==> config.mk <==
export PLATFORM = asap7
export DESIGN_NAME = hdmi_pixel_reader
export DESIGN_NICKNAME = d
export VERILOG_FILES = /design/src/rtl/hdmi_pixel_reader.sv
export SDC_FILE = /design/constraint.sdc
export NUM_CORES = 1
export LEC_CHECK = 0
export BUFFER_PORTS_ARGS = -buffer_cell BUFx4_ASAP7_75t_R
export CAP_MARGIN = 25
export CORE_ASPECT_RATIO = 0.75
export CORE_UTILIZATION = 45
export CORNER = TC
export DETAILED_ROUTE_END_ITERATION = 16
export GPL_ROUTABILITY_DRIVEN = 0
export GPL_TIMING_DRIVEN = 1
export HOLD_SLACK_MARGIN = 8.0
export PLACE_DENSITY = 0.66
export SLEW_MARGIN = 20
export SYNTH_ARGS = -nofsm -noshare
export SYNTH_HDL_FRONTEND = slang
export SYNTH_SLANG_ARGS = --single-unit
==> constraint.sdc <==
# times in ps, capacitances in fF
create_clock -name clk_pixel -period 400 [get_ports clk_pixel]
set_input_delay 40 -clock clk_pixel [delete_from_list [all_inputs] [get_ports clk_pixel]]
set_output_delay 40 -clock clk_pixel [all_outputs]
set_load 3 [all_outputs]
==> src/rtl/hdmi_pixel_reader.sv <==
// hdmi_pixel_reader: video timing generator and pixel-FIFO consumer for
// the HDMI output path, with underflow colour substitution and statistics.
module hdmi_pixel_reader #(
  parameter int          H_ACTIVE        = 1280,
  parameter int          H_FP            = 110,
  parameter int          H_SYNC          = 40,
  parameter int          H_BP            = 220,
  parameter int          V_ACTIVE        = 720,
  parameter int          V_FP            = 5,
  parameter int          V_SYNC          = 5,
  parameter int          V_BP            = 20,
  parameter logic        SYNC_POL        = 1'b1,
  parameter int          CLKS_PER_PIXEL  = 2,
  parameter int          START_LEVEL     = 64,
  parameter logic [23:0] UNDERFLOW_COLOR = 24'hFF00FF
) (
  input  logic        clk_pixel,
  input  logic        rst,
  input  logic        enable,
  input  logic        clearUnderflow,
  input  logic [7:0]  bufferSize,
  input  logic        bufferEmpty,
  input  logic [23:0] hdmiReadData,
  output logic        pixelReq,
  output logic [23:0] hdmiRGB,
  output logic        hdmiDE,
  output logic        hdmiHSync,
  output logic        hdmiVSync,
  output logic [10:0] xPosition,
  output logic [10:0] yPosition,
  output logic        frameStart,
  output logic        underflow,
  output logic [15:0] underflowCount
);

  localparam int H_TOTAL = H_ACTIVE + H_FP + H_SYNC + H_BP;
  localparam int V_TOTAL = V_ACTIVE + V_FP + V_SYNC + V_BP;
  localparam int PW = (CLKS_PER_PIXEL > 1) ? $clog2(CLKS_PER_PIXEL) : 1;

  localparam logic [10:0]   H_LAST  = 11'(H_TOTAL - 1);
  localparam logic [10:0]   V_LAST  = 11'(V_TOTAL - 1);
  localparam logic [10:0]   H_ACT   = 11'(H_ACTIVE);
  localparam logic [10:0]   V_ACT   = 11'(V_ACTIVE);
  localparam logic [10:0]   HS_BEG  = 11'(H_ACTIVE + H_FP);
  localparam logic [10:0]   HS_END  = 11'(H_ACTIVE + H_FP + H_SYNC);
  localparam logic [10:0]   VS_BEG  = 11'(V_ACTIVE + V_FP);
  localparam logic [10:0]   VS_END  = 11'(V_ACTIVE + V_FP + V_SYNC);
  localparam logic [PW-1:0] PH_LAST = PW'(CLKS_PER_PIXEL - 1);
  localparam logic [7:0]    START_L = 8'(START_LEVEL);

  typedef enum logic [1:0] {
    S_IDLE = 2'd0,
    S_WAIT = 2'd1,
    S_RUN  = 2'd2
  } state_e;

  state_e        state_q, state_d;
  logic [PW-1:0] ph_q, ph_d;
  logic [10:0]   hx_q, hx_d;
  logic [10:0]   vy_q, vy_d;

  logic          req_q, req_d;
  logic [23:0]   rgb_q, rgb_d;
  logic          de_q, de_d;
  logic          hs_q, hs_d;
  logic          vs_q, vs_d;
  logic [10:0]   xpos_q, xpos_d;
  logic [10:0]   ypos_q, ypos_d;
  logic          fs_q, fs_d;
  logic          uf_q, uf_d;
  logic [15:0]   ucnt_q, ucnt_d;

  logic          slot_edge;
  logic          frame_end;
  logic          run_go;
  logic          active;
  logic          uevent;

  // hx/vy address the next slot; xpos/ypos the one on the wire
  assign slot_edge = (state_q == S_RUN) && (ph_q == '0);
  assign frame_end = slot_edge && (xpos_q == H_LAST)
                     && (ypos_q == V_LAST);
  assign run_go    = (state_q == S_RUN) && (state_d == S_RUN);
  assign active    = (hx_q < H_ACT) && (vy_q < V_ACT);

  always_ff @(posedge clk_pixel) begin
    if (rst) begin
      state_q <= S_IDLE;
      ph_q    <= '0;
      hx_q    <= '0;
      vy_q    <= '0;
      req_q   <= 1'b0;
      rgb_q   <= '0;
      de_q    <= 1'b0;
      hs_q    <= ~SYNC_POL;
      vs_q    <= ~SYNC_POL;
      xpos_q  <= '0;
      ypos_q  <= '0;
      fs_q    <= 1'b0;
      uf_q    <= 1'b0;
      ucnt_q  <= '0;
    end else begin
      state_q <= state_d;
      ph_q    <= ph_d;
      hx_q    <= hx_d;
      vy_q    <= vy_d;
      req_q   <= req_d;
      rgb_q   <= rgb_d;
      de_q    <= de_d;
      hs_q    <= hs_d;
      vs_q    <= vs_d;
      xpos_q  <= xpos_d;
      ypos_q  <= ypos_d;
      fs_q    <= fs_d;
      uf_q    <= uf_d;
      ucnt_q  <= ucnt_d;
    end
  end

  always_comb begin
    state_d = state_q;
    unique case (state_q)
      S_IDLE: begin
        if (enable) state_d = S_WAIT;
      end
      S_WAIT: begin
        if (!enable) state_d = S_IDLE;
        else if (bufferSize >= START_L) state_d = S_RUN;
      end
      S_RUN: begin
        if (frame_end && !enable) state_d = S_IDLE;
      end
      default: state_d = S_IDLE;
    endcase

    ph_d = '0;
    hx_d = '0;
    vy_d = '0;
    if (run_go) begin
      if (ph_q == PH_LAST) begin
        vy_d = vy_q;
        if (hx_q == H_LAST) begin
          vy_d = (vy_q == V_LAST) ? '0 : vy_q + 11'd1;
        end else begin
          hx_d = hx_q + 11'd1;
        end
      end else begin
        ph_d = ph_q + PW'(1);
        hx_d = hx_q;
        vy_d = vy_q;
      end
    end
  end

  always_comb begin
    req_d  = 1'b0;
    fs_d   = 1'b0;
    rgb_d  = rgb_q;
    de_d   = de_q;
    hs_d   = hs_q;
    vs_d   = vs_q;
    xpos_d = xpos_q;
    ypos_d = ypos_q;
    uevent = 1'b0;

    if (!run_go) begin
      rgb_d  = '0;
      de_d   = 1'b0;
      hs_d   = ~SYNC_POL;
      vs_d   = ~SYNC_POL;
      xpos_d = '0;
      ypos_d = '0;
    end else if (slot_edge) begin
      de_d   = active;
      xpos_d = hx_q;
      ypos_d = vy_q;
      fs_d   = (hx_q == '0) && (vy_q == '0);
      hs_d   = ((hx_q >= HS_BEG) && (hx_q < HS_END)) ?
               SYNC_POL : ~SYNC_POL;
      vs_d   = ((vy_q >= VS_BEG) && (vy_q < VS_END)) ?
               SYNC_POL : ~SYNC_POL;
      unique case (1'b1)
        active && !bufferEmpty: begin
          rgb_d = hdmiReadData;
          req_d = 1'b1;
        end
        active && bufferEmpty: begin
          rgb_d  = UNDERFLOW_COLOR;
          uevent = 1'b1;
        end
        default: rgb_d = '0;
      endcase
    end

    // a clear coinciding with an event leaves that event counted
    uf_d   = uf_q;
    ucnt_d = ucnt_q;
    if (clearUnderflow) begin
      uf_d   = uevent;
      ucnt_d = uevent ? 16'd1 : 16'd0;
    end else if (uevent) begin
      uf_d   = 1'b1;
      ucnt_d = (ucnt_q == 16'hFFFF) ? ucnt_q : ucnt_q + 16'd1;
    end
  end

  assign pixelReq       = req_q;
  assign hdmiRGB        = rgb_q;
  assign hdmiDE         = de_q;
  assign hdmiHSync      = hs_q;
  assign hdmiVSync      = vs_q;
  assign xPosition      = xpos_q;
  assign yPosition      = ypos_q;
  assign frameStart     = fs_q;
  assign underflow      = uf_q;
  assign underflowCount = ucnt_q;

endmodule
==> asap7_excerpts/config.mk <==
# From asap7/config.mk (excerpt)
# The design's config.mk overrides what is set with ?=.
export DONT_USE_CELLS          = *x1p*_ASAP7* *xp*_ASAP7*
export DONT_USE_CELLS          += SDF* ICG*
export IO_PLACER_H             ?= M4
export IO_PLACER_V             ?= M5
export PLACE_DENSITY ?= 0.60
export MIN_ROUTING_LAYER       ?= M2
export MIN_CLK_ROUTING_LAYER   ?= M4
export MAX_ROUTING_LAYER       ?= M7
==> asap7_excerpts/tech.lef <==
# From asap7/lef/asap7_tech_1x_201209.lef (excerpt)
LAYER M1
  TYPE ROUTING ;
  DIRECTION VERTICAL ;
  PITCH 0.036 ;
  WIDTH 0.018 ;
END M1
LAYER M2
  TYPE ROUTING ;
  DIRECTION HORIZONTAL ;
  WIDTH 0.018 ;
  PITCH 0.045 0.036 ;
END M2
LAYER M3
  TYPE ROUTING ;
  DIRECTION VERTICAL ;
  PITCH 0.036 ;
  WIDTH 0.018 ;
END M3
LAYER M4
  TYPE ROUTING ;
  DIRECTION HORIZONTAL ;
  PITCH 0.048 ;
  WIDTH 0.024 ;
END M4
LAYER M5
  TYPE ROUTING ;
  DIRECTION VERTICAL ;
  PITCH 0.048 ;
  WIDTH 0.024 ;
END M5
LAYER M6
  TYPE ROUTING ;
  DIRECTION HORIZONTAL ;
  PITCH 0.064 ;
  WIDTH 0.032 ;
END M6
LAYER M7
  TYPE ROUTING ;
  DIRECTION VERTICAL ;
  PITCH 0.064 ;
  WIDTH 0.032 ;
  TYPE ROUTING ;
  DIRECTION VERTICAL ;
END M7
# From asap7/lef/asap7sc7p5t_28_R_1x_220121a.lef (excerpt)
SITE asap7sc7p5t
  CLASS CORE ;
  SIZE 0.054 BY 0.270 ;
END asap7sc7p5t
==> asap7_excerpts/setRC.tcl <==
# From asap7/setRC.tcl (excerpt)
# Resistance in kohm and capacitance in fF, per um of wire. Final timing uses extracted values instead.
set_layer_rc -layer M2 -resistance 4.62311E-02 -capacitance 1.84542E-01
set_layer_rc -layer M3 -resistance 3.63251E-02 -capacitance 1.53955E-01
set_layer_rc -layer M4 -resistance 2.03083E-02 -capacitance 1.89434E-01
set_layer_rc -layer M5 -resistance 1.93005E-02 -capacitance 1.71593E-01
set_layer_rc -layer M6 -resistance 1.18619E-02 -capacitance 1.76146E-01
set_layer_rc -layer M7 -resistance 1.25311E-02 -capacitance 1.47030E-01
set_wire_rc -signal -resistance 3.23151E-02 -capacitance 1.73323E-01
set_wire_rc -clock -resistance 5.13971E-02 -capacitance 1.44549E-01
==> asap7_excerpts/cells.lib <==
/* An excerpt, not the whole library; the values are those that the flow read. It holds, for a
   selection of cell families, the type with the most instances after synthesis of the first run. It
   also covers part of the worst setup path after synthesis of the first run. Delay tables are given
   for some arcs of that path, cut to the rows and columns near its slews and loads. Where several
   tables fit an arc's edges, the slowest sets its delay; tables that set no delay on this path are
   left out. Units and nominal conditions, the same in each file, are given once. Other cells,
   attributes and tables are omitted. */
/* asap7/lib/NLDM/asap7sc7p5t_AO_RVT_TT_nldm_211120.lib.gz */
library (asap7sc7p5t_AO_RVT_TT_nldm_211120) {
  delay_model : table_lookup;
  capacitive_load_unit (1,ff);
  leakage_power_unit : "1pW";
  time_unit : "1ps";
  voltage_unit : "1V";
  nom_temperature : 25;
  nom_voltage : 0.7;
  operating_conditions (PVT_0P7V_25C) {
    process : 1;
    temperature : 25;
    voltage : 0.7;
  }
  lu_table_template (delay_template_7x7_x1) {
    variable_1 : input_net_transition;
    variable_2 : total_output_net_capacitance;
  }
  cell (AO31x2_ASAP7_75t_R) {
    area : 0.23328;
    pin (Y) {
      direction : output;
      function : "(A1 * A2 * A3) + (B)";
      timing () {
        related_pin : "A3";
        timing_sense : positive_unate;
        timing_type : combinational;
        cell_fall (delay_template_7x7_x1) {
          index_1 ("5, 10, 20, 40");
          index_2 ("1.44, 2.88, 5.76");
          values ( \
            "20.2473, 23.3334, 28.6238", \
            "21.6734, 24.7576, 30.0473", \
            "24.3187, 27.3941, 32.6787", \
            "28.8561, 31.9973, 37.3423" \
          );
        }
      }
    }
    pin (A1) {
      direction : input;
      capacitance : 1.10756;
      rise_capacitance : 1.09548;
      fall_capacitance : 1.10756;
    }
    pin (A2) {
      direction : input;
      capacitance : 1.03094;
      rise_capacitance : 1.03094;
      fall_capacitance : 1.02899;
    }
    pin (A3) {
      direction : input;
      capacitance : 1.02065;
      rise_capacitance : 1.02065;
      fall_capacitance : 1.01781;
    }
    pin (B) {
      direction : input;
      capacitance : 0.911775;
      rise_capacitance : 0.911775;
      fall_capacitance : 0.910546;
    }
  }
}
/* asap7/lib/NLDM/asap7sc7p5t_INVBUF_RVT_TT_nldm_220122.lib.gz */
library (asap7sc7p5t_INVBUF_RVT_TT_nldm_211120) {
  lu_table_template (delay_template_7x7_x1) {
    variable_1 : input_net_transition;
    variable_2 : total_output_net_capacitance;
  }
  cell (BUFx6f_ASAP7_75t_R) {
    area : 0.1458;
    pin (Y) {
      direction : output;
      function : "A";
      timing () {
        related_pin : "A";
        timing_sense : positive_unate;
        timing_type : combinational;
        cell_fall (delay_template_7x7_x1) {
          index_1 ("5, 10, 20");
          index_2 ("5.76, 11.52");
          values ( \
            "18.1043, 21.8641", \
            "19.9362, 23.7036", \
            "23.4789, 27.2467" \
          );
        }
      }
    }
    pin (A) {
      direction : input;
      capacitance : 1.20287;
      rise_capacitance : 1.20169;
      fall_capacitance : 1.20287;
    }
  }
  cell (INVx1_ASAP7_75t_R) {
    area : 0.04374;
    leakage_power () {
      value : 51.1588;
    }
    pin (Y) {
      direction : output;
      function : "!A";
    }
    pin (A) {
      direction : input;
      capacitance : 0.619928;
      rise_capacitance : 0.619928;
      fall_capacitance : 0.619647;
    }
  }
}
/* asap7/lib/NLDM/asap7sc7p5t_OA_RVT_TT_nldm_211120.lib.gz */
library (asap7sc7p5t_OA_RVT_TT_nldm_211120) {
  lu_table_template (delay_template_7x7_x1) {
    variable_1 : input_net_transition;
    variable_2 : total_output_net_capacitance;
  }
  cell (OA211x2_ASAP7_75t_R) {
    area : 0.11664;
    pin (Y) {
      direction : output;
      function : "(A1 * B * C) + (A2 * B * C)";
      timing () {
        related_pin : "B";
        timing_sense : positive_unate;
        timing_type : combinational;
        when : "(A1 * A2 * C)";
        cell_fall (delay_template_7x7_x1) {
          index_1 ("5, 10");
          index_2 ("1.44, 2.88");
          values ( \
            "35.09, 39.0991", \
            "36.8354, 40.8781" \
          );
        }
      }
    }
    pin (A1) {
      direction : input;
      capacitance : 0.488092;
      rise_capacitance : 0.483123;
      fall_capacitance : 0.488092;
    }
    pin (A2) {
      direction : input;
      capacitance : 0.516908;
      rise_capacitance : 0.516651;
      fall_capacitance : 0.516908;
    }
    pin (B) {
      direction : input;
      capacitance : 0.393812;
      rise_capacitance : 0.393812;
      fall_capacitance : 0.387549;
    }
    pin (C) {
      direction : input;
      capacitance : 0.404454;
      rise_capacitance : 0.404454;
      fall_capacitance : 0.395856;
    }
  }
  cell (OA21x2_ASAP7_75t_R) {
    area : 0.10206;
    leakage_power () {
      value : 177.822;
    }
    pin (Y) {
      direction : output;
      function : "(A1 * B) + (A2 * B)";
    }
    pin (A1) {
      direction : input;
      capacitance : 0.554684;
      rise_capacitance : 0.547145;
      fall_capacitance : 0.554684;
    }
    pin (A2) {
      direction : input;
      capacitance : 0.584891;
      rise_capacitance : 0.583924;
      fall_capacitance : 0.584891;
    }
    pin (B) {
      direction : input;
      capacitance : 0.572654;
      rise_capacitance : 0.572654;
      fall_capacitance : 0.565111;
    }
  }
}
/* asap7/lib/NLDM/asap7sc7p5t_SEQ_RVT_TT_nldm_220123.lib */
library (asap7sc7p5t_SEQ_RVT_TT_nldm_220123) {
  lu_table_template (delay_template_7x7) {
    variable_1 : input_net_transition;
    variable_2 : total_output_net_capacitance;
  }
  cell (DFFHQNx1_ASAP7_75t_R) {
    area : 0.2916;
    leakage_power () {
      value : 229.737;
    }
    pin (QN) {
      direction : output;
      function : "IQN";
      timing () {
        related_pin : "CLK";
        timing_sense : non_unate;
        timing_type : rising_edge;
        cell_fall (delay_template_7x7) {
          index_1 ("5, 10, 20");
          index_2 ("2.88, 5.76");
          values ( \
            "58.9449, 71.3712", \
            "60.6831, 73.1098", \
            "63.9543, 76.3841" \
          );
        }
      }
    }
    pin (CLK) {
      direction : input;
      capacitance : 0.474736;
      rise_capacitance : 0.474467;
      fall_capacitance : 0.474736;
    }
    pin (D) {
      direction : input;
      capacitance : 0.558822;
      rise_capacitance : 0.558822;
      fall_capacitance : 0.555706;
    }
    ff (IQN,IQNN) {
      clocked_on : "CLK";
      next_state : "!D";
    }
  }
}
/* asap7/lib/NLDM/asap7sc7p5t_SIMPLE_RVT_TT_nldm_211120.lib.gz */
library (asap7sc7p5t_SIMPLE_RVT_TT_nldm_211120) {
  lu_table_template (delay_template_7x7_x1) {
    variable_1 : input_net_transition;
    variable_2 : total_output_net_capacitance;
  }
  cell (OR2x2_ASAP7_75t_R) {
    area : 0.08748;
    pin (Y) {
      direction : output;
      function : "(A) + (B)";
      timing () {
        related_pin : "B";
        timing_sense : positive_unate;
        timing_type : combinational;
        cell_fall (delay_template_7x7_x1) {
          index_1 ("20, 40, 80");
          index_2 ("1.44, 2.88");
          values ( \
            "27.3217, 30.7461", \
            "33.2661, 36.7419", \
            "41.655, 45.286" \
          );
        }
      }
    }
    pin (A) {
      direction : input;
      capacitance : 0.506717;
      rise_capacitance : 0.495458;
      fall_capacitance : 0.506717;
    }
    pin (B) {
      direction : input;
      capacitance : 0.520764;
      rise_capacitance : 0.520764;
      fall_capacitance : 0.519559;
    }
  }
  cell (OR4x2_ASAP7_75t_R) {
    area : 0.11664;
    pin (Y) {
      direction : output;
      function : "(A) + (B) + (C) + (D)";
      timing () {
        related_pin : "B";
        timing_sense : positive_unate;
        timing_type : combinational;
        cell_fall (delay_template_7x7_x1) {
          index_1 ("40, 80, 160");
          index_2 ("2.88, 5.76, 11.52");
          values ( \
            "55.7372, 63.1759, 75.1788", \
            "64.3237, 71.7995, 83.9042", \
            "77.8764, 85.657, 97.9835" \
          );
        }
      }
    }
    pin (A) {
      direction : input;
      capacitance : 0.594252;
      rise_capacitance : 0.594252;
      fall_capacitance : 0.593237;
    }
    pin (B) {
      direction : input;
      capacitance : 0.551577;
      rise_capacitance : 0.539858;
      fall_capacitance : 0.551577;
    }
    pin (C) {
      direction : input;
      capacitance : 0.548324;
      rise_capacitance : 0.536945;
      fall_capacitance : 0.548324;
    }
    pin (D) {
      direction : input;
      capacitance : 0.565738;
      rise_capacitance : 0.553435;
      fall_capacitance : 0.565738;
    }
  }
}
# [Yosys cells after proc, flatten, opt, wreduce, memory -nomap -nowiden]
# Cells that the tools add are included.
[totals] ff_bits=93 in_bits=37 latchBits=0 out_inout_bits=68 wordCells=79 rom_bits=0 memories=0 ramBits=0
[classes] multipliers=0 n_eq_ne=9 n_addsub=4 n_reduce_logical=22 div_mod_pow=0 n_shift=0 n_lt_le_gt_ge=7 n_bitwise=3 muxes=20
[ops] op="2-to-1 mux 16 bit" count=3
[ops] op="one-hot mux 24 bit (2 select lines)" count=1
[ops] op="adder 11 x 1 -> 11 bit (second input constant)" count=2
[ops] op="== test 11 x 10 -> 1 bit (second input constant)" count=2
[ops] op="== test 11 bit (second input constant)" count=2
[ops] op="logical NOT 11 bit" count=2
[ops] op="less-than comparator 11 x 10 -> 1 bit (second input constant)" count=2
[ops] op="less-than comparator 11 bit (second input constant)" count=2
[ops] op="2-to-1 mux 11 bit" count=2
[ops] op="adder 16 x 1 -> 16 bit (second input constant)" count=1
[ops] op="== test 16 bit (second input constant)" count=1
[ops] op="greater-or-equal comparator 11 x 10 -> 1 bit (second input constant)" count=1
[ops] op="greater-or-equal comparator 11 bit (second input constant)" count=1
[ops] op="logical AND 1 bit" count=11
[ops] op="2-to-1 mux 1 bit" count=9
[ops] op="greater-or-equal comparator 8 x 7 -> 1 bit (second input constant)" count=1
[ops] op="2-to-1 mux 2 bit" count=4
[ops] op="one-hot mux 2 bit (3 select lines)" count=1
[ops] op="OR reduction 3 bit" count=2
[ops] op="== test 2 bit (second input constant)" count=2
[ops] op="AND reduction 2 bit" count=2
[ops] op="NOT 1 bit" count=3
[ops] op="== test 2 x 1 -> 1 bit (second input constant)" count=1
[ops] op="logical NOT 1 bit" count=2
[ops] op="5 further kinds" count=5

# [Depth between registers and ports, before layout]
# Gate-level depths: netlist of the first run.
[logic_depth] depth_word=12 mapped_depth=9 mapped_depth_nobuf=7

# [Least setup slack after synthesis of the first run]
# Ideal clock, no wire load.
[synth_path] path_type="register -> register" start="reg ucnt_q[1] (netlist: underflowCount[1])" end="reg ucnt_q[5] (netlist: underflowCount[5])" arrival_ps=369.9 required_time_ps=393.2 setup_slack_ps=23.3 period_less_slack_ps=376.7 stages_incl_launch_ff=9 n_path_buf=1 setup_time_ps=6.8 path_cell_list="DFFHQNx1 OR4x2 OR4x2 OR5x2 OR2x2 AO31x2 BUFx6f AO21x1 OA211x2"
[synth_via] elab_chain_cells=4 word_cells_on_any_way=7 classes_between="add/sub: 1; eq/ne: 2; mux: 3; reduce/logical: 1"
[synth_lines] item="start: declaration" line_no="71" text="logic [15:0] ucnt_q, ucnt_d;"
[synth_lines] item="start signal: assignment" line_no="116" text="ucnt_q <= ucnt_d;"
[synth_lines] item="adder 16 x 1 -> 16 bit" line_no="203" text="ucnt_d = (ucnt_q == 16'hFFFF) ? ucnt_q : ucnt_q + 16'd1;"
[synth_lines] item="2-to-1 mux 16 bit" line_no="203"
[synth_lines] item="2-to-1 mux 16 bit" line_no="201" text="end else if (uevent) begin"
[synth_lines] item="2-to-1 mux 16 bit" line_no="198" text="if (clearUnderflow) begin"
# Several ways; a longest one is shown, not always the timed one. The select of a mux whose other input is x is not followed.
# A chain may end at the register's enable or synchronous reset.

# [Worst setup path in the final report of the first run]
[layout_path] start="reg ucnt_q[3] (netlist: underflowCount[3])" end="reg ucnt_q[13] (netlist: underflowCount[13])"
# The elaborated chain is that of the path after synthesis.

# [Cells and area after synthesis of the first run, for the excerpt's cell types]
[synth_cell_usage] cell="DFFHQNx1" count=93 area_um2=27.119
[synth_cell_usage] cell="INVx1" count=80 area_um2=3.499
[synth_cell_usage] cell="OA21x2" count=40 area_um2=4.082
[synth_cell_usage] cell="OA211x2" count=30 area_um2=3.499
[synth_cell_usage] cell="OR2x2" count=13 area_um2=1.137
[synth_cell_usage] cell="AO31x2" count=5 area_um2=1.166
[synth_cell_usage] cell="OR4x2" count=2 area_um2=0.233
[synth_cell_usage] cell="BUFx6f" count=1 area_um2=0.146
[synth_cell_usage] cell="other types (25)" count=239 area_um2=22.482
[synth_cell_usage] cell="total" count=503 area_um2=63.365

# [Worst setup path after synthesis of the first run, arc by arc]
# Ideal clock, no wire load.
[synth_path_start] path_type="register -> register" launch_clk_at_ps=0.0
[synth_path_arcs] cell="DFFHQNx1" arc="CLK -> QN" edge_in_out="rise -> fall" in_slew_ps=0.0 output_load_fF=3.71 cell_delay_ps=60.8 t_out_ps=60.8
[synth_path_arcs] cell="OR4x2" arc="B -> Y" edge_in_out="fall -> fall" in_slew_ps=40.2 output_load_fF=3.72 cell_delay_ps=58.0 t_out_ps=118.7
[synth_path_arcs] cell="OR4x2" arc="D -> Y" edge_in_out="fall -> fall" in_slew_ps=25.5 output_load_fF=4.65 cell_delay_ps=58.5 t_out_ps=177.3
[synth_path_arcs] cell="OR5x2" arc="C -> Y" edge_in_out="fall -> fall" in_slew_ps=28.8 output_load_fF=3.20 cell_delay_ps=64.2 t_out_ps=241.5
[synth_path_arcs] cell="OR2x2" arc="B -> Y" edge_in_out="fall -> fall" in_slew_ps=26.8 output_load_fF=1.57 cell_delay_ps=29.7 t_out_ps=271.2
[synth_path_arcs] cell="AO31x2" arc="A3 -> Y" edge_in_out="fall -> fall" in_slew_ps=12.1 output_load_fF=1.77 cell_delay_ps=22.9 t_out_ps=294.1
[synth_path_arcs] cell="BUFx6f" arc="A -> Y" edge_in_out="fall -> fall" in_slew_ps=10.4 output_load_fF=8.45 cell_delay_ps=21.8 t_out_ps=316.0
[synth_path_arcs] cell="AO21x1" arc="A2 -> Y" edge_in_out="fall -> fall" in_slew_ps=14.3 output_load_fF=0.39 cell_delay_ps=20.2 t_out_ps=336.2
[synth_path_arcs] cell="OA211x2" arc="B -> Y" edge_in_out="fall -> fall" in_slew_ps=8.1 output_load_fF=0.56 cell_delay_ps=33.7 t_out_ps=369.9
[synth_path_end] arrival_ps=369.9 required_time_ps=393.2 setup_slack_ps=23.3

==> impl_results.md, run 1 <==
- Total area of sequential cells: 27.1 um2
- Synth Register Bits: between 90 and 100
- Worst path top cell family by delay: simple AND/OR/NAND/NOR gates
- Sequential fraction of the synthesis area: a little over two fifths
- Reg clk slew, reported paths: 26 ps
- Fin. Hold Viols: 0
- Worst slack, placed: approximately 28 ps
- Final worst slack: between 20 and 30 ps
- Post-detailed-placement half-perimeter wirelength: 945 um
- Vias in the first global route: 4306
- Crit end category: flip-flop
- Most frequent cells in the layout: BUFx4, DFFHQNx1, INVx1
- Slew @ Worst Pin: 179 ps
- Final setup viols: 0
- H-tree levels: 3
- Ant diodes: 0
- CTS Buf Count: 9
- Area of the multi-input gates: 30.2 um2
- Cell taking the most area after synthesis: DFFHQNx1
- Top-Level Pins: 105
- R2R depth: 7
- Post-route setup TNS: 0 ps
- Root Driver: BUFx4
- Worst Clk Skew: approximately 4.6 ps
- Largest cells by area after synthesis: DFFHQNx1, OA21x2, INVx1
- Fin nets: 636
- Largest net degree at the start of global routing: 48
- Worst rel slew slack: a little over two fifths
- Slowest stage delay, CP: 65 ps
- Hold Path Class: input port to flip-flop
- Most frequent CP cell: OR4x2
- DRC Markers: 0
- CP Class: flip-flop to flip-flop
- Max Clock Freq: between 2000 and 3000 MHz
- Cell depth of the worst setup path: 7
- WP buf/inv: 0
- CP Cell Sequence: OR4x2, OR4x2, OR5x2, NOR2x1, OA31x2, OR4x1, AND3x1
- Required time worst endpoint: 452 ps
- Commonest non-fill, non-tap cell in the layout: BUFx4
- Data arrival, critical path: 427 ps
- Mapped Area: 63.4 um2
- Syn Inst Count: 503
- Row Count: 37
- Final min period: between 300 and 400 ps
- Syn_nets: 540
- Vert. Die Dim: 12.3 um
- Total GRT Usage: 8.20%
- CTS tree: done
- Share of cells above drive strength 1: 44.8%
- Max Slew Vio Count: 0
- Core box area: 136 um2
- Syn_area_per_cell: 0.126 um2
- Synth warnings: 1
- Final WL: 1270 um
- Unrepaired setup endpoints after global routing: false
- Max Cap Violations: 0
- Startpoint Class: flip-flop
- Antenna viol nets, final: 0
- Post-synth top flop: DFFHQNx1
- Layout area overhead: 20.0%
- Hold Crit Depth: 3
- WL per Instance: approximately 1.9 um
- PwrDens: a little under 6000 nW/um2
- Clock Path Buffers: 2
- Slowest CP cell: DFFHQNx1
- Leakage: 0.0837 uW
- Fin crit share: 93.7%
- Initial DRC Count: roughly 150
- Via count: 4611
- Port Buffers: 98
- Starting Density: 46.4%
- Post-synth cell types: 33
- Peak supply drop: 2.18 mV
- DIE WIDTH: between 15 and 20 um
- Vias per cell: 6.84
- First-pass iteration count of the detailed router: 3
- Clock sink total: 93
- Status: finished, final reports clean
- GRT overflow: 0
- CP Max Fanout: 16
- Filler Cell Count: between 700 and 800
- Total die area: 193 um2
- Worst-Skew Late Latency: 65 ps
- FFs w/ async S/R, synth: 0%
- Yosys top cell area share: a little over two fifths
- First-pass GRT wire length: 2040 um
==> per-layer routing <==
metal / part of all wire, % / GRT usage, % / wire length (um) / vias up
M7: 0 / 0 / 0 / -
M6: 0 / 0 / 0 / 0
M5: 4.9 / 2.70 / 63 / 0
M4: 6.7 / 2.99 / 85 / 80
M3: 45 / 14.9 / 570 / 224
M2: 43 / 19.7 / 554 / 2438
M1: - / - / - / 1869
==> stage by stage <==
stage | util, % | std cells | cell area, um2 | power [uW] | hold WS [ps]
2_1_floorplan | - | 503 | 63.4 | 303 | 35.7
3_3_place_gp | 54.5 | 657 | 74.4 | 312 | 64.5
3_5_place_dp | 54.5 | 657 | 74.4 | 312 | 63.9
4_1_cts | 55.7 | 673 | 76.0 | 444 | 9.62
5_1_grt | 55.7 | 674 | 76.0 | 453 | 9.23
6_report | 55.7 | 674 | 76.0 | 440 | 14.3
==> worst paths after layout <==
kind / end / start / slack (ps)
worst max-delay path: underflowCount[13] / underflowCount[3] / 25
worst max register to register: underflowCount[13] / underflowCount[3] / 25
worst min register to register: underflow / underflow / 68
worst min-delay path: state_q[0] / bufferSize[7] / 14
==> repair_timing <==
action | in CTS | in global routing
hold endpoints to repair | 1 | 1
gates resized for setup | 0 | 0
hold buffers | 4 | 1
setup buffers | 0 | 0
==> where the power goes <==
part	internal [uW]	switching, uW	leakage, uW
clock	53.3	86.0	0.00153
sequential	274	0.606	0.0203
combinational	12.8	13.2	0.0618
==> worst register-to-register path, delay by kind of cell, from the launching register on <==
kind / cells / stage delay [ps]
compound gates: 1 / 52
flops: 1 / 65
simple gates: 6 / 246
==> sequential cells by signal, indices dropped and copies added, names as in the netlist <==
| signal | count |
|---|---|
| frameStart | 1 |
| hdmiDE | 1 |
| hdmiHSync | 1 |
| hdmiRGB | 24 |
| hdmiVSync | 1 |
| hx_q | 11 |
| ph_q | 1 |
| pixelReq | 1 |
| state_q | 2 |
| underflow | 1 |
| underflowCount | 16 |
| vy_q | 11 |
| xPosition | 11 |
| yPosition | 11 |
==> synthesized netlist by cell type (all sizes together) (7+ instances only) <==
library cell  number
DFFHQN            93
INV               80
OA21              40
NAND2             38
AND2              36
BUF               34
AND3              32
OA211             30
OR3               20
OR2               14
OR4               14
NOR2              12
AO21              10
AO32               8
OR5                7
==> kinds of logic (layout without fill, tap and decap cells) <==
kind of cell           after synthesis  after routing  share of synthesized area, %
buffers and inverters              114            211                          9.57
AND/OR/NAND/NOR                    183            183                          26.5
XOR/XNOR                             7              7                          1.77
flip-flops                          93             93                          42.8
AO/OA/AOI/OAI                      106            106                          19.4
==> area by class of cell <==
cell class | count | area share (%)
clock inverters | 2 | 0.192
inverters | 80 | 4.60
multi-input cells | 296 | 39.7
clock buffers | 10 | 1.48
well taps | 74 | 2.84
repair buffers | 119 | 15.5
flip-flops and latches | 93 | 35.7
No activity file was read; power rests on OpenSTA's default activity.
==> run 2, diff against run 1 <==
--- a/config.mk
+++ b/config.mk
@@ -7,14 +7,16 @@
 export LEC_CHECK = 0
 export BUFFER_PORTS_ARGS = -buffer_cell BUFx4_ASAP7_75t_R
 export CAP_MARGIN = 25
+export CELL_PAD_IN_SITES_DETAIL_PLACEMENT = 1
+export CELL_PAD_IN_SITES_GLOBAL_PLACEMENT = 1
 export CORE_ASPECT_RATIO = 0.75
-export CORE_UTILIZATION = 45
+export CORE_UTILIZATION = 43
 export CORNER = TC
 export DETAILED_ROUTE_END_ITERATION = 16
 export GPL_ROUTABILITY_DRIVEN = 0
 export GPL_TIMING_DRIVEN = 1
 export HOLD_SLACK_MARGIN = 8.0
-export PLACE_DENSITY = 0.66
+export PLACE_DENSITY = 0.79
 export SLEW_MARGIN = 20
 export SYNTH_ARGS = -nofsm -noshare
 export SYNTH_HDL_FRONTEND = slang
==> run 2 against run 1 <==
Compared with the run above: sequential cell count unchanged; combinational power rose by 3%; worst setup slack got worse by 5.3 ps; non-clock buffer count is 3 higher; maximum frequency decreased by 1.4%; core utilization decreased by 1.8 points; clock skew shrank 0.19 ps; global-route usage is 0.52 points higher; hold slack better by 0.37 ps; design area up 1.7%; first-iteration DRC count down 24%; sequential share of layout area fell by 0.60 points; largest power group unchanged.
==> impl_results.md, run 2 (synthesis gave the netlist of run 1 again) <==
- H-tree levels: 3
- Port Buffers: 98
- Ant diodes: 0
- Final WL: around 1400 um
- First-pass GRT wire length: between 2000 and 2500 um
- Max Slew Vio Count: 0
- Peak supply drop: around 3.2 mV
- Largest net degree at the start of global routing: 27
- Slew @ Worst Pin: 176 ps
- Fin crit share: around 95%
- Final Util: 53.9%
- Final min period: ~380 ps
- DRC Markers: 0
- Layout area overhead: 22.1%
- Required time worst endpoint: 466 ps
- Core box area: 143 um2
- Most frequent CP cell: OR4x2
- Row Count: 38
- Vias per cell: 6.87
- Total GRT Usage: 8.72%
- Filler Cell Count: just over 1000
- Data arrival, critical path: 447 ps
- Hold Crit Depth: 3
- Worst-Skew Late Latency: 67 ps
- Fin nets: approximately 640
- Max reg flops: 24
- Unrepaired setup endpoints after global routing: false
- R2R depth: 7
- CP Max Fanout: 11
- Worst rel slew slack: about 45%
- Most frequent cells in the layout: BUFx4, DFFHQNx1, INVx1
- Leakage: 0.0857 uW
- Crit path from: underflowCount[0]
- DP Area: 74.7 um2
- CTS tree: done
- Status: finished, final reports clean
- Share of cells above drive strength 1: between 40% and 50%
- PwrDens: 6420 nW/um2
- Max Clock Freq: 2630 MHz
- Worst hold slack: 14.6 ps
- CP Class: flip-flop to flip-flop
- M4 wire length: 107 um
- Worst r2r src: underflowCount[0]
- CP Cell Sequence: OR4x2, OR4x2, OR5x2, OR2x2, AO31x2, AO21x1, OA211x2
- Max Cap Violations: 0
- Initial DRC Count: 111
- Starting Density: 44.2%
- Root Driver: BUFx4
- Startpoint Class: flip-flop
- Comb pwr share: under 10%
- Post-route setup TNS: 0 ps
- DRT M2 WL: 553 um
- CTS Buf Count: 9
- Slowest CP cell: DFFHQNx1
- Vert. Die Dim: about 13 um
- Top-Level Pins: 105
- Worst Min Path Start: enable
- Vias in the first global route: 4669
- WL per Instance: slightly above 2 um
- Fraction of power consumed by sequential logic: a little under three fifths
- Slowest stage delay, CP: 72 ps
- Final setup viols: 0
- Post-detailed-placement half-perimeter wirelength: 1040 um
- Power Internal: 390 uW
- Clk pwr share: 39.3%
- Crit end category: flip-flop
- Hold Path Class: input port to flip-flop
- Total die area: 200 um2
- Fin. Hold Viols: 0
- Clock Path Buffers: 2
- Setup repair bufs after CTS: 0
- Routed wl M3: 661 um
- Via count: 4693
- NetSw: about 110 uW
- Final Cell Area: approximately 77 um2
- Worst Clk Skew: 4.45 ps
- GRT overflow: 0
- Antenna viol nets, final: 0
- DIE WIDTH: 16.0 um
- Sw Ratio: about a fifth
- Commonest non-fill, non-tap cell in the layout: BUFx4
- Clock sink total: slightly above 90
- First-pass iteration count of the detailed router: 4
- Reg clk slew, reported paths: 28 ps
==> run 2: worst paths after layout <==
path,endpoint,slack [ps]
worst min register to register,underflow,69
worst min-delay path,state_q[0],15
worst max-delay path,underflowCount[2],20
worst max register to register,underflowCount[2],20
==> run 2: area by class of cell <==
type	count	area (um2)	share of cell area (%)
multi-input combinational	296	30.2	39.0
sequential	93	27.1	35.1
timing repair buffer	122	12.1	15.7
inverter	80	3.50	4.52
tap	76	2.22	2.87
clock buffer	15	2.13	2.75
clock inverter	1	0.0729	0.0943
==> run 2: per-stage QoR <==
| step | cells | setup slack, ps | total power (uW) |
|---|---|---|---|
| CTS | 681 | 20.9 | 500 |
| finish | 683 | 19.9 | 497 |
| detailed placement | 661 | 21.2 | 313 |
| global placement | 661 | 29.3 | 313 |
| floorplan | 503 | 23.3 | 303 |
| global route | 683 | 12.0 | 509 |
==> run 2: per-layer routing <==
metal	part of all wire, %	track usage [%]	up-vias
M4	7.7	2.64	76
M5	4.6	3.24	0
M3	48	17.6	265
M2	40	19.1	2473
M1	-	-	1879
M7	0	0	-
M6	0	0	0
==> run 2: critical path, delay by kind of cell (launching register included) <==
family / cells / cell delay [ps]
AO/OA/AOI/OAI: 3 / 102
flip-flops: 1 / 72
AND/OR/NAND/NOR: 4 / 203
==> run 2: power groups by stage <==
stage	sequential [uW]	combinational, uW	clock [uW]
floorplan	287	16.2	0
global route	275	28.5	205
finish	275	26.9	195
global placement	287	25.9	0
detailed placement	287	26.2	0
CTS	275	26.8	198
==> run 2: repair_timing <==
action                                 in CTS  in global routing
endpoints found under the hold margin       2                  1
resized for setup                           0                  0
hold buffers                                4                  2
==> run 3, diff against run 2 <==
--- a/config.mk
+++ b/config.mk
@@ -5,7 +5,7 @@
 export SDC_FILE = /design/constraint.sdc
 export NUM_CORES = 1
 export LEC_CHECK = 0
-export BUFFER_PORTS_ARGS = -buffer_cell BUFx4_ASAP7_75t_R
+export BUFFER_PORTS_ARGS = -buffer_cell BUFx3_ASAP7_75t_R
 export CAP_MARGIN = 25
 export CELL_PAD_IN_SITES_DETAIL_PLACEMENT = 1
 export CELL_PAD_IN_SITES_GLOBAL_PLACEMENT = 1
@@ -16,7 +16,7 @@
 export GPL_ROUTABILITY_DRIVEN = 0
 export GPL_TIMING_DRIVEN = 1
 export HOLD_SLACK_MARGIN = 8.0
-export PLACE_DENSITY = 0.79
+export PLACE_DENSITY = 0.85
 export SLEW_MARGIN = 20
 export SYNTH_ARGS = -nofsm -noshare
 export SYNTH_HDL_FRONTEND = slang
==> run 3 against run 2 <==
Compared with the run above: hold slack got worse by 1.8 ps; clock skew rose by 0.74 ps; register-to-register slack better by 2 ps; sequential cell count stayed put; maximum frequency grew 0.63%; worst setup slack better by 2.4 ps; combinational power barely moved; total power is 5.1% lower; core utilization decreased by 1.2 points; global-route usage fell by 0.28 points; sequential power about the same; sequential share of layout area increased by 0.77 points; critical endpoint is now underflowCount[12]; highest routed layer unchanged.
==> impl_results.md, run 3 (synthesis gave the netlist of run 1 again) <==
- DIE WIDTH: 16.0 um
- Share of cells above drive strength 1: 45.6%
- First-pass iteration count of the detailed router: 4
- Hold Path Class: input port to flip-flop
- PwrDens: 6230 nW/um2
- Data arrival, critical path: 430 ps
- Top-Level Pins: between 100 and 150
- Unrepaired setup endpoints after global routing: false
- Comb pwr share: 5.7%
- Setup repair bufs after CTS: 0
- Worst r2r src: underflowCount[0]
- Max Clock Freq: 2650 MHz
- Fin. Hold Viols: 0
- Vias in the first global route: 4589
- Port Buffers: 98
- NetSw: 101 uW
- Total area of sequential cells: approximately 27 um2
- Post-route setup TNS: 0 ps
- Worst-Skew Late Latency: about 66 ps
- H-tree levels: 3
- Final min period: 378 ps
- Startpoint Class: flip-flop
- Max reg flops: 24
- Initial DRC Count: roughly 130
- Via count: 4701
- Final WL: 1380 um
- Status: finished, final reports clean
- Crit path from: underflowCount[0]
- Most frequent cells in the layout: BUFx3, DFFHQNx1, INVx1
- CTS tree: done
- Post-detailed-placement half-perimeter wirelength: 1030 um
- R2R depth: 7
- Antenna viol nets, final: 0
- Worst Clk Skew: 5.19 ps
- Peak supply drop: 2.21 mV
- Core box area: 143 um2
- Vert. Die Dim: 12.5 um
- Starting Density: 44.2%
- Layout area overhead: 19.4%
- Fraction of power consumed by sequential logic: between 50% and 60%
- Ant diodes: 0
- GRT overflow: 0
- Filler Cell Count: 988
- Total GRT Usage: 8.44%
- Root Driver: BUFx4
- CP Class: flip-flop to flip-flop
- Clk pwr share: between 30% and 40%
- Fin nets: 643
- Worst r2r dst: underflowCount[12]
- Total die area: roughly 200 um2
- Leakage: around 0.08 uW
- Worst hold slack: 12.8 ps
- Max Cap Violations: 0
- Max Slew Vio Count: 0
- Clock Path Buffers: 2
- Slew @ Worst Pin: 178 ps
- WL per Instance: 2.01 um
- Largest net degree at the start of global routing: 48
- Cts repair resizes: 0
- Sw Ratio: 21.5%
- Clock sink total: 93
- Crit end category: flip-flop
- CP Max Fanout: 16
- First-pass GRT wire length: 2190 um
- Required time worst endpoint: 452 ps
- Final setup viols: 0
- Vias per cell: 6.86
- Area of the multi-input gates: 30.2 um2
- Worst rel slew slack: 44.5%
- Crit path capture: underflowCount[12]
- CTS Buf Count: 9
- Power Internal: around 370 uW
- Row Count: 38
- Reg clk slew, reported paths: 26 ps
- Register-to-register setup slack: 22 ps
- Fin crit share: 94.4%
- Commonest non-fill, non-tap cell in the layout: BUFx3
- DRC Markers: 0
run 3: cell count changes in the layout (fill, tap and decap cells not counted), sizes merged:
cell and change:
BUF +3, INV -1
run 3: per-layer routing:
metal | wire (um) | vias up | global-route usage, %
M5 | 60 | 0 | 2.65
M6 | 0 | 0 | 0
M3 | 667 | 225 | 16.8
M4 | 99 | 81 | 3.15
M1 | - | 1885 | -
M7 | 0 | - | 0
M2 | 551 | 2510 | 18.7
run 3: metrics by stage:
stage | util, % | setup slack, ps | power (uW) | instances | instance area [um2]
2_1_floorplan | - | 23.3 | 303 | 503 | 63.4
6_report | 52.7 | 22.2 | 471 | 685 | 75.7
3_5_place_dp | 50.8 | 24.1 | 311 | 658 | 73.0
5_1_grt | 52.7 | 10.1 | 483 | 685 | 75.7
4_1_cts | 52.5 | 22.7 | 473 | 680 | 75.3
3_3_place_gp | 50.8 | 29.9 | 311 | 658 | 73.0
run 3: worst min path at each step:
stage,endpoint,startpoint,cells past startpoint
after floorplan,underflowCount[15],clearUnderflow,1
after global routing,state_q[1],enable,3
after detailed placement,underflowCount[15],rst,2
after CTS,hdmiRGB[10],hdmiReadData[10],3
final,state_q[1],enable,3
after global placement,underflowCount[15],rst,2
run 3: area by class of cell:
cell class / instances / area share [%]
multi-input combinational: 296 / 39.9
sequential: 93 / 35.8
timing repair buffer: 126 / 14.4
inverter: 80 / 4.62
tap: 76 / 2.93
clock buffer: 14 / 2.35
run 3: repair_timing:
action | CTS | global route
hold buffers | 8 | 5
setup endpoints to repair | 0 | 0
hold endpoints to repair | 5 | 5
run 3: power by group through the flow:
stage | clock [uW] | sequential [uW] | combinational, uW
after floorplan | 0 | 287 | 16.2
after global placement | 0 | 287 | 24.2
after detailed placement | 0 | 287 | 24.4
after CTS | 173 | 275 | 25.8
after global routing | 181 | 275 | 28.0
final | 170 | 275 | 26.6
run 3: critical path, cell delays in order, from the launching register on:
cell	delay (ps)
DFFHQNx1	70
OR4x2	58
OR4x2	49
OR5x2	63
NOR2x1	17
OA31x2	54
OR3x1	26
AND3x1	25
